$ cat src/rtl/maxnet_cu.sv
// maxnet_cu: control unit for a four-neuron MAXNET datapath.
// The FSM loads four neuron values from memory and then repeats a three-stage
// processing-unit pass followed by a ReLU write-back. It stops when the
// datapath reports convergence or when MAX_ITER passes have been made.
// Every output is decoded from the current state only.
module maxnet_cu #(
  parameter int MAX_ITER = 15
) (
  input  logic       clk,
  input  logic       rst,
  input  logic       start,
  input  logic       flag,
  output logic       done,
  output logic [1:0] address,
  output logic       ld1,
  output logic       ld2,
  output logic       ld3,
  output logic       ld4,
  output logic       mux1_sel,
  output logic       ldm1,
  output logic       ldm2,
  output logic       ldm3,
  output logic       ldm4,
  output logic       l1,
  output logic       l2,
  output logic       l3
);

  typedef enum logic [3:0] {
    S_IDLE  = 4'd0,
    S_LOAD0 = 4'd1,
    S_LOAD1 = 4'd2,
    S_LOAD2 = 4'd3,
    S_LOAD3 = 4'd4,
    S_P1    = 4'd5,
    S_P2    = 4'd6,
    S_P3    = 4'd7,
    S_UPD   = 4'd8,
    S_DONE  = 4'd9
  } state_t;

  state_t     state_q, state_d;
  logic [3:0] iter_q, iter_d;
  // One bit wider than the counter so the compare against MAX_ITER never wraps.
  logic [4:0] iter_inc;

  // State and iteration counter registers; reset wins over everything.
  always_ff @(posedge clk) begin
    if (rst) begin
      state_q <= S_IDLE;
      iter_q  <= 4'd0;
    end else begin
      state_q <= state_d;
      iter_q  <= iter_d;
    end
  end

  // Next-state logic; flag is only looked at in UPD, start only in IDLE.
  always_comb begin
    state_d  = state_q;
    iter_d   = iter_q;
    iter_inc = {1'b0, iter_q} + 5'd1;
    case (state_q)
      S_IDLE:  if (start) state_d = S_LOAD0;
      S_LOAD0: state_d = S_LOAD1;
      S_LOAD1: state_d = S_LOAD2;
      S_LOAD2: state_d = S_LOAD3;
      S_LOAD3: begin
        state_d = S_P1;
        iter_d  = 4'd0;
      end
      S_P1:    state_d = S_P2;
      S_P2:    state_d = S_P3;
      S_P3:    state_d = S_UPD;
      S_UPD: begin
        iter_d = iter_inc[3:0];
        if (flag || (iter_inc == 5'(MAX_ITER))) state_d = S_DONE;
        else                                     state_d = S_P1;
      end
      S_DONE:  state_d = S_IDLE;
      default: state_d = S_IDLE;
    endcase
  end

  // Moore output decode of the current state.
  always_comb begin
    done     = 1'b0;
    address  = 2'd0;
    ld1      = 1'b0;
    ld2      = 1'b0;
    ld3      = 1'b0;
    ld4      = 1'b0;
    mux1_sel = 1'b0;
    ldm1     = 1'b0;
    ldm2     = 1'b0;
    ldm3     = 1'b0;
    ldm4     = 1'b0;
    l1       = 1'b0;
    l2       = 1'b0;
    l3       = 1'b0;
    case (state_q)
      S_LOAD0: begin
        address = 2'd0;
        ld1     = 1'b1;
        ldm1    = 1'b1;
      end
      S_LOAD1: begin
        address = 2'd1;
        ld2     = 1'b1;
        ldm2    = 1'b1;
      end
      S_LOAD2: begin
        address = 2'd2;
        ld3     = 1'b1;
        ldm3    = 1'b1;
      end
      S_LOAD3: begin
        address = 2'd3;
        ld4     = 1'b1;
        ldm4    = 1'b1;
      end
      S_P1: l1 = 1'b1;
      S_P2: l2 = 1'b1;
      S_P3: l3 = 1'b1;
      S_UPD: begin
        // ReLU results are written back into all four neuron registers.
        mux1_sel = 1'b1;
        ld1      = 1'b1;
        ld2      = 1'b1;
        ld3      = 1'b1;
        ld4      = 1'b1;
      end
      S_DONE:  done = 1'b1;
      default: ;
    endcase
  end

endmodule

$ cat config.mk
export PLATFORM = ihp-sg13g2
export DESIGN_NAME = maxnet_cu
export DESIGN_NICKNAME = d
export VERILOG_FILES = /design/src/rtl/maxnet_cu.sv
export SDC_FILE = /design/constraint.sdc
export NUM_CORES = 1
export LEC_CHECK = 0
export BUFFER_PORTS_ARGS = -buffer_cell sg13g2_buf_2
export CAP_MARGIN = 20
export CORE_AREA = 20 20 83 86
export CTS_CLUSTER_DIAMETER = 100
export DETAILED_ROUTE_END_ITERATION = 12
export DIE_AREA = 0 0 103 106
export PLACE_DENSITY = 0.51
export SKIP_CTS_REPAIR_TIMING = 1
export SYNTH_ARGS = -nofsm -noshare
export SYNTH_HDL_FRONTEND = slang
export SYNTH_SLANG_ARGS = --single-unit
export TNS_END_PERCENT = 20
$ cat constraint.sdc
create_clock -name clk -period 2.2 [get_ports clk]
set_input_delay 0.22 -clock clk [delete_from_list [all_inputs] [get_ports clk]]
set_output_delay 0.22 -clock clk [all_outputs]
set_load 0.005 [all_outputs]
Word level (Yosys, flattened, before mapping)
Index checks and enable logic that the tools add are counted.
{ "totals": {"regBits": 8, "memories": 0, "latch_bits": 0, "word_cells": 39, "mem_bits_ro": 0, "ramBits": 0} }
{ "op_classes": {"shift": 0, "n_div": 0, "add_sub_neg": 1, "n_reduce_logical": 7, "n_eq_ne": 11, "n_mux": 18, "bitwise": 0, "n_lt_le_gt_ge": 0, "n_mul": 0} }
{ "ops": {"columns": ["cell", "n"], "rows": [
  ["case mux 4 bit (9 select lines)", 1],
  ["== test 4 x 3 -> 1 bit, second input constant", 4],
  ["two-way mux 1 bit", 13],
  ["== test 4 x 2 -> 1 bit, second input constant", 2],
  ["== test 4 bit, second input constant", 2],
  ["two-way mux 4 bit", 2],
  ["case mux 4 bit (2 select lines)", 1],
  ["OR reduction 2 bit", 4],
  ["case mux 2 bit (3 select lines)", 1],
  ["adder 4 x 1 -> 5 bit, second input constant", 1],
  ["== test 5 x 4 -> 1 bit, second input constant", 1],
  ["== test 4 x 1 -> 1 bit, second input constant", 1],
  ["zero test 4 bit", 1],
  ["inequality test 2 bit, second input constant", 1],
  ["nonzero test 2 bit", 1],
  ["logical OR 1 bit", 1]
]} }

Depth between registers and ports, before layout
Gate-level depths: netlist of run 1.
{ "logic_depth": {"ltp_word": 5, "mapped_depth": 6} }

Worst setup path before layout of run 1
Ideal clock, no wire load.
{ "synth_timing": {"kind": "register to register", "from": "register state_q[0]", "to": "register iter_q[1]", "synth_period_minus_slack_ps": 847, "setup_slack_ps": 1353, "arrival_time_ps": 725, "n_path_buf": 2, "path_stages_with_launch": 7, "cell_sequence": "dfrbpq_1 buf_16 or2_1 buf_4 nor2_2 nand3b_1 a21oi_1"} }
{ "synth_between": {"elab_chain_len": 2, "word_cells_on_any_way": 4} }
{ "synth_lines": {"columns": ["item", "line", "source"], "rows": [
  ["from (decl)", "42", "state_t state_q, state_d;"],
  ["from (signal assigned)", "53", "state_q <= state_d;"],
  ["== test 4 bit or == test 4 x 3 -> 1 bit (tied branches)", "63", "case (state_q)"],
  ["case mux 4 bit (2 select lines) or nonzero test 2 bit (tied branches)", null, null],
  ["to (signal assigned)", "54", "iter_q <= iter_d;"],
  ["to (decl)", "43", "logic [3:0] iter_q, iter_d;"]
]} }
Parallel ways exist; a longest one is shown, timed or not.
A chain may end at the register's enable or synchronous reset.

Final worst setup path of run 1
{ "layout_timing": {"from": "register state_q[1]", "to": "output port ld4"} }
{ "layout_between": {"elab_chain_len": 3, "word_cells_on_any_way": 4} }
{ "layout_lines": {"columns": ["item", "line", "source"], "rows": [
  ["== test 4 x 3 -> 1 bit or == test 4 bit (tied branches)", "101", "case (state_q)"],
  ["OR reduction 2 bit (no source line) (*)", null, null],
  ["two-way mux 1 bit (*)", "101", null],
  ["to (decl)", "18", "output logic ld4,"]
]} }
Mark *: on every way between the ends. The rest lies on a longest branch, timed or not.

==> flow_summary.json, run 1 <==
{
  "crit_type": "flip-flop to primary output",
  "synth.top_cell.area_share_pct": 35.7,
  "drc": 0,
  "tns_ps": 0,
  "setup_ws_ps": 953,
  "routed_via_density": 5.28,
  "grt_pass1_wl_um": 3380,
  "start_kind": "flip-flop",
  "fin_nets": 115,
  "holdPathStages": 2,
  "cp-startpoint": "state_q[1]$_SDFFE_PP0P_",
  "ys_seq_area_share_pct": 35.7,
  "first_iter_violations": 24,
  "cts_tree": "built",
  "synth_cell_types": 22,
  "cts_made_buffers": 3,
  "fin_crit_sh_pct": 56.7,
  "fmax_ghz": 0.802,
  "start_util_pct": 29.1,
  "clockBufferDepth": 2,
  "synth_area_leader_cell": "dfrbpq_1",
  "diodes": 0,
  "drtAntennaViolNets": 0,
  "cp.arrival_ps": 1030,
  "synthCells": 82,
  "n_fill_cell": 269,
  "grt.overflow.total": 0,
  "wl_metal3_um": 848,
  "grt_pass1_vias": 542,
  "drt-total-wl_um": 2140,
  "r2r_start": "state_q[1]$_SDFFE_PP0P_",
  "cp.required_ps": 1980,
  "fin_crit_ps": 1250,
  "synthTopCellsByArea": "dfrbpq_1 (36%), nor3_1 (9.9%), a21oi_1 (8.3%)",
  "gp_congestion": 0.479,
  "p_leak_uw": 0.157,
  "dp_worst_setup_slack_ps": 1110,
  "syn2layout_area_growth_pct": 15.9,
  "final_common_cell": "buf_2",
  "drv_slew": 0,
  "cts.sinks": 8,
  "antenna_found_initial": 0,
  "htree_levels": 1,
  "place_hpwl_um": 1810,
  "rsz0062_at_grt": "false",
  "io_pins": 19,
  "via_count": 575,
  "die_h_um": 106,
  "ys_ff_latch": 8,
  "grt_max_degree": 9,
  "hp-start": "rst",
  "skew_ps": 0.577,
  "grt.total_usage_pct": 2.95,
  "clk-insertion-delay-late_ps": 150,
  "critPathMaxFanout": 8,
  "port_buffers": 18,
  "core_um2": 3770,
  "syn_area_um2": 1100,
  "drv_fanout": 0,
  "layout-drive-gt1-share_pct": 20.2,
  "outcome": "finished, final reports clean",
  "wire_per_inst_um": 19.6,
  "synth.avg_cell_area_um2": 13.4,
  "synth-main-ff-cell": "dfrbpq_1",
  "setup.worst_path.end_class": "primary output",
  "wl_metal4_um": 22,
  "multi_input_area_um2": 557,
  "relSlewSlack_pct": 93.4,
  "clk_pin_slew_ps": 50,
  "power.density_nw_per_um2": 264,
  "clockRootBuffer": "buf_2",
  "row_count": 16,
  "p_total_uw": 335,
  "hold_path_class": "input port to flip-flop",
  "seq_area_um2": 392,
  "first_pass_iters": 4,
  "wirelength_metal2_um": 1270,
  "tap_cells": 0,
  "vdd_drop_max_mv": 0.902,
  "chipWidth_um": 103,
  "drv_cap": 0,
  "worst_pin_slew_ps": 166,
  "dieArea_um2": 10900,
  "reg2regPathDepth": 5,
  "hold_viol": 0,
  "finalSetupViolCount": 0,
  "final_cell_mix": "buf_2 (21), nor3_1 (12), a21oi_1 (10)",
  "synth_warnings": 1
}
[per-layer routing]
layer   vias up  global-route usage, %  share of wire [%]
Metal1      324                      -                  -
Metal2      241                   8.09                 59
Metal3       10                   4.28                 40
Metal4        0                      0                1.0
Metal5        -                      0                  0
[area by class of cell]
class / count / share of cell area, %
tie cells: 8 / 4.56
repair buffers: 23 / 15.7
multi-input cells: 60 / 43.8
clock buffers: 3 / 2.14
inverters: 7 / 3.00
flip-flops and latches: 8 / 30.8
[cells by family (layout without fill, tap and decap cells)]
family                 count (synthesis)  in the layout  share of synthesized area, %
flip-flops                             8              8                          35.7
AND/OR/NAND/NOR                       41             41                          32.7
AO/OA/AOI/OAI                         15             15                          12.7
other                                  1              8                         0.661
XOR/XNOR                               4              4                          5.29
buffers and inverters                 13             33                          12.9
[cells in the mapped netlist, drive strengths merged, types with 3 or more instances]
library cell,number
nand2b,5
nand2,5
or2,3
dfrbpq,8
nor2,9
buf,6
inv,7
a21oi,10
nor3,12
xnor2,3
o21ai,3
[sequential cells by signal (all words and copies together) (netlist names)]
register / count
iter_q: 4
state_q: 4
[worst paths after layout]
check	slack [ps]	end
setup / recovery	950	ld4
hold / removal	230	iter_q[1]$_SDFFE_PP0P_
setup reg to reg	1130	iter_q[1]$_SDFFE_PP0P_
hold reg to reg	270	state_q[1]$_SDFFE_PP0P_
[where the power goes]
part / internal (µW) / switching [µW]
registers: 205 / 6.35
logic: 30.8 / 37.5
clock network: 26.9 / 28.6
total: 263 / 72.5
[worst max-delay path, stage by stage, from the launching register on]
cell and delay [ps]:
dfrbpq_1 240, buf_1 170, nor2_1 140, nand2_1 190
inv_1 60, buf_2 80
[stage by stage]
step	instances	util, %	instance area (µm²)	hold slack [ps]
floorplan	89	-	1150	273
global placement	106	33.0	1240	266
detailed placement	106	33.0	1240	262
CTS	109	33.7	1270	226
global route	109	33.7	1270	232
finish	109	33.7	1270	229
(Power assumes the default switching activity.)
==> run 2, diff against run 1 <==
--- a/config.mk
+++ b/config.mk
@@ -11,7 +11,7 @@
 export CTS_CLUSTER_DIAMETER = 100
 export DETAILED_ROUTE_END_ITERATION = 12
 export DIE_AREA = 0 0 103 106
-export PLACE_DENSITY = 0.51
+export PLACE_DENSITY = 0.53
 export SKIP_CTS_REPAIR_TIMING = 1
 export SYNTH_ARGS = -nofsm -noshare
 export SYNTH_HDL_FRONTEND = slang
==> constraint.sdc (replaced) <==
create_clock -name clk -period 1 [get_ports clk]
set_input_delay 0.1 -clock clk [delete_from_list [all_inputs] [get_ports clk]]
set_output_delay 0.1 -clock clk [all_outputs]
set_load 0.005 [all_outputs]
==> flow_summary.json, run 2 (synthesis gave the netlist of run 1 again) <==
{
  "hold_path_class": "input port to flip-flop",
  "layout-drive-gt1-share_pct": 28.1,
  "cp_common_cell": "buf_2",
  "grt_pass1_vias": 619,
  "start_kind": "flip-flop",
  "cts.sinks": 8,
  "power.density_nw_per_um2": 572,
  "drt-total-wl_um": 2270,
  "antenna_found_initial": 0,
  "clockRootBuffer": "buf_2",
  "crit_buf_inv": 2,
  "gp_congestion": 0.479,
  "hold_viol": 0,
  "clockBufferDepth": 2,
  "cts_made_buffers": 3,
  "skew_ps": 1.59,
  "clk-insertion-delay-late_ps": 150,
  "tap_cells": 0,
  "setup.worst_path.end_class": "primary output",
  "grt.overflow.total": 0,
  "grt_max_degree": 9,
  "drv_slew": 0,
  "via_count": 602,
  "core_um2": 3770,
  "outcome": "finished, final reports clean",
  "fin_crit_sh_pct": 92.2,
  "chipWidth_um": 103,
  "crit_type": "flip-flop to primary output",
  "finalSetupViolCount": 0,
  "diodes": 0,
  "drv_fanout": 0,
  "drtAntennaViolNets": 0,
  "routed_via_density": 5.28,
  "cp.required_ps": 900,
  "p_leak_uw": 0.155,
  "fin_nets": 120,
  "first_iter_violations": 33,
  "rsz0062_at_grt": "true",
  "final_cell_mix": "buf_2 (26), nor3_1 (12), a21oi_1 (10)",
  "row_count": 16,
  "syn2layout_area_growth_pct": 21.7,
  "grt.total_usage_pct": 3.02,
  "path_cells": "buf_2 > nand3b_1 > a21oi_1 > buf_2",
  "grt_pass1_wl_um": 3650,
  "worst_pin_slew_ps": 161,
  "die_h_um": 106,
  "fmax_ghz": 1.08,
  "rrSetupSlack_ps": 160,
  "drv_cap": 0,
  "fin_cells": 114,
  "htree_levels": 1,
  "place_hpwl_um": 1920,
  "relSlewSlack_pct": 93.6,
  "top_regs": "iter_q: 4 flops, state_q: 4 flops",
  "critical_path.top_delay_family": "flip-flops",
  "cp.arrival_ps": 820,
  "wire_per_inst_um": 19.9,
  "cp_slowest_stage_delay_ps": 230,
  "io_pins": 19,
  "dieArea_um2": 10900,
  "critPathMaxFanout": 8,
  "cts_tree": "built",
  "tns_ps": 0,
  "clk_pin_slew_ps": 50,
  "vdd_drop_max_mv": 3.06,
  "start_util_pct": 29.1,
  "drc": 0,
  "first_pass_iters": 4,
  "fin_crit_ps": 922,
  "critPathSlowestCell": "dfrbpq_1",
  "final_common_cell": "buf_2",
  "port_buffers": 18,
  "dp.cells": 111
}
## run 2: changes by cell type in the layout (fill, tap and decap cells not counted), sizes merged
cell  previous run  this run
buf             26        31
## run 2: per-stage QoR
step | hold WS [ps] | instance area, µm² | setup WS, ps | util, % | total power, µW
floorplan | 153 | 1150 | 153 | - | 590
global placement | 272 | 1280 | 118 | 33.9 | 633
detailed placement | 274 | 1280 | 103 | 33.9 | 634
CTS | 110 | 1310 | -18.8 | 34.7 | 759
global route | 111 | 1340 | -11.7 | 35.4 | 801
finish | 110 | 1340 | 77.8 | 35.4 | 764
## run 2: final timing paths
check / to / start / cells after the start
setup / recovery: ld3 / state_q[3]$_SDFFE_PP0P_ / 4
hold / removal: iter_q[3]$_SDFFE_PP0P_ / rst / 2
setup reg to reg: iter_q[1]$_SDFFE_PP0P_ / state_q[2]$_SDFFE_PP0P_ / 4
hold reg to reg: iter_q[2]$_SDFFE_PP0P_ / iter_q[2]$_SDFFE_PP0P_ / 1
## run 2: cell type report
type                    count  area [µm²]
inverters                   7        38.1
flip-flops and latches      8         396
fillers                   261        2440
repair buffers             28         245
clock buffers               3        27.2
tie cells                   8        58.1
multi-input cells          60         572
## run 2: worst reg2reg max path: cells and delay by family, from the launching register on
| family | cells | stage delay (ps) |
|---|---|---|
| AND/OR/NAND/NOR | 3 | 430 |
| AO/OA/AOI/OAI | 1 | 80 |
| flip-flops | 1 | 210 |
## run 2: per-layer routing
metal / GRT usage, % / share of wire, % / wire length [µm]
Metal4: 0 / 1.5 / 33
Metal3: 4.31 / 40 / 910
Metal5: 0 / 0 / 0
Metal2: 8.37 / 58 / 1320
## run 2: power by group
group | switching [µW] | internal (µW) | total (µW)
registers | 11.5 | 453 | 464
clock network | 67.4 | 59.3 | 127
logic | 90.6 | 81.9 | 173
total | 170 | 594 | 764
==> run 3, diff against run 2 <==
==> constraint.sdc (replaced) <==
create_clock -name clk -period 1 [get_ports clk]
set_input_delay 0.2 -clock clk [delete_from_list [all_inputs] [get_ports clk]]
set_output_delay 0.2 -clock clk [all_outputs]
set_load 0.005 [all_outputs]
==> flow_summary.json, run 3 (synthesis gave the netlist of run 1 again) <==
{
  "cp.arrival_ps": 780,
  "start_kind": "flip-flop",
  "grt_pass1_vias": 579,
  "core_um2": 3770,
  "drtAntennaViolNets": 0,
  "grt.total_usage_pct": 2.99,
  "skew_ps": 3.14,
  "first_pass_iters": 5,
  "outcome": "finished, final reports clean",
  "cp_slowest_stage_delay_ps": 230,
  "p_leak_uw": 0.147,
  "path_cells": "or2_2 > nor2_2 > buf_2",
  "gp_congestion": 0.479,
  "clockBufferDepth": 2,
  "worst_pin_slew_ps": 147,
  "setup_ws_ps": 23.2,
  "grt_max_degree": 9,
  "tap_cells": 0,
  "wire_per_inst_um": 19.7,
  "place_hpwl_um": 1880,
  "clk_pin_slew_ps": 50,
  "fin_nets": 129,
  "seqPwrFrac_pct": 58.9,
  "power.density_nw_per_um2": 542,
  "htree_levels": 1,
  "die_h_um": 106,
  "p_total_uw": 801,
  "seq_area_um2": 399,
  "comb_power_share_pct": 25.3,
  "cts_made_buffers": 3,
  "n_fill_cell": 260,
  "fin_crit_ps": 977,
  "clk-insertion-delay-late_ps": 150,
  "cts_tree": "built",
  "grt.overflow.total": 0,
  "wl_metal4_um": 49,
  "fmax_ghz": 1.02,
  "fin_cells": 123,
  "drc": 0,
  "drv_fanout": 0,
  "dp.cells": 109,
  "wl_metal3_um": 916,
  "hold_path_class": "input port to flip-flop",
  "clock_power_share_pct": 15.9,
  "relSlewSlack_pct": 94.1,
  "final_cell_mix": "buf_2 (24), nor3_1 (12), buf_1 (12)",
  "drv_slew": 0,
  "start_util_pct": 29.1,
  "switchingPower_uw": 181,
  "clockRootBuffer": "buf_2",
  "setup.worst_path.end_class": "primary output",
  "drv_cap": 0,
  "dieArea_um2": 10900,
  "whs_ps": 202,
  "critPathSlowestCell": "dfrbpq_2",
  "cts.sinks": 8,
  "syn2layout_area_growth_pct": 34.5,
  "layout-drive-gt1-share_pct": 35.8,
  "multi_input_area_um2": 599,
  "switching_share_pct": 22.6,
  "hold_viol": 0,
  "dp_worst_setup_slack_ps": 92.4,
  "diodes": 0,
  "row_count": 16,
  "io_pins": 19,
  "rsz0062_at_grt": "true",
  "via_count": 644,
  "cp.required_ps": 800,
  "drt-total-wl_um": 2420,
  "fin_crit_sh_pct": 97.7,
  "chipWidth_um": 103,
  "antenna_found_initial": 0,
  "critPathMaxFanout": 7,
  "grt_pass1_wl_um": 3530,
  "first_iter_violations": 46,
  "routed_via_density": 5.24,
  "wirelength_metal2_um": 1450,
  "tns_ps": 0,
  "port_buffers": 18,
  "top_regs": "iter_q: 4 flops, state_q: 4 flops",
  "final_common_cell": "buf_2",
  "p_int_uw": 619,
  "vdd_drop_max_mv": 3.01,
  "finalSetupViolCount": 0,
  "crit_type": "flip-flop to primary output"
}
run 3: power by group through the flow:
stage	Sequential [µW]	Clock (µW)	Combinational, µW
finish	471	127	202
global route	472	146	224
CTS	465	133	158
detailed placement	471	0	158
global placement	471	0	159
floorplan	464	0	126
run 3: worst paths after layout:
check	startpoint	to	slack, ps	cells after the start
worst min register to register	state_q[0]$_SDFFE_PP0P_	state_q[0]$_SDFFE_PP0P_	330	1
worst min-delay path	rst	iter_q[3]$_SDFFE_PP0P_	200	2
worst max-delay path	state_q[0]$_SDFFE_PP0P_	mux1_sel	20	3
worst max register to register	state_q[0]$_SDFFE_PP0P_	iter_q[1]$_SDFFE_PP0P_	100	5
run 3: cell type report:
cell class / instances / share of cell area [%]
sequential: 8 / 27.0
clock buffer: 3 / 1.84
inverter: 7 / 2.70
timing repair buffer: 37 / 24.0
multi-input combinational: 60 / 40.5
tie: 8 / 3.93
run 3: stage by stage:
stage / instance area (µm²) / utilization [%]
CTS: 1290 / 34.3
detailed placement: 1270 / 33.6
global route: 1480 / 39.1
floorplan: 1150 / -
global placement: 1270 / 33.6
finish: 1480 / 39.1
run 3: routing by layer:
layer   share of wire (%)  up-vias  global-route usage, %
Metal2                 60      277                   8.32
Metal1                  -      350                      -
Metal3                 38       14                   4.25
Metal5               0.25        -                      0
Metal4                2.0        3                      0
run 3: worst max-delay path, delay by kind of cell (launching register included):
family | cells | cell delay (ps)
buffers and inverters | 1 | 110
AND/OR/NAND/NOR | 2 | 300
flip-flops | 1 | 230
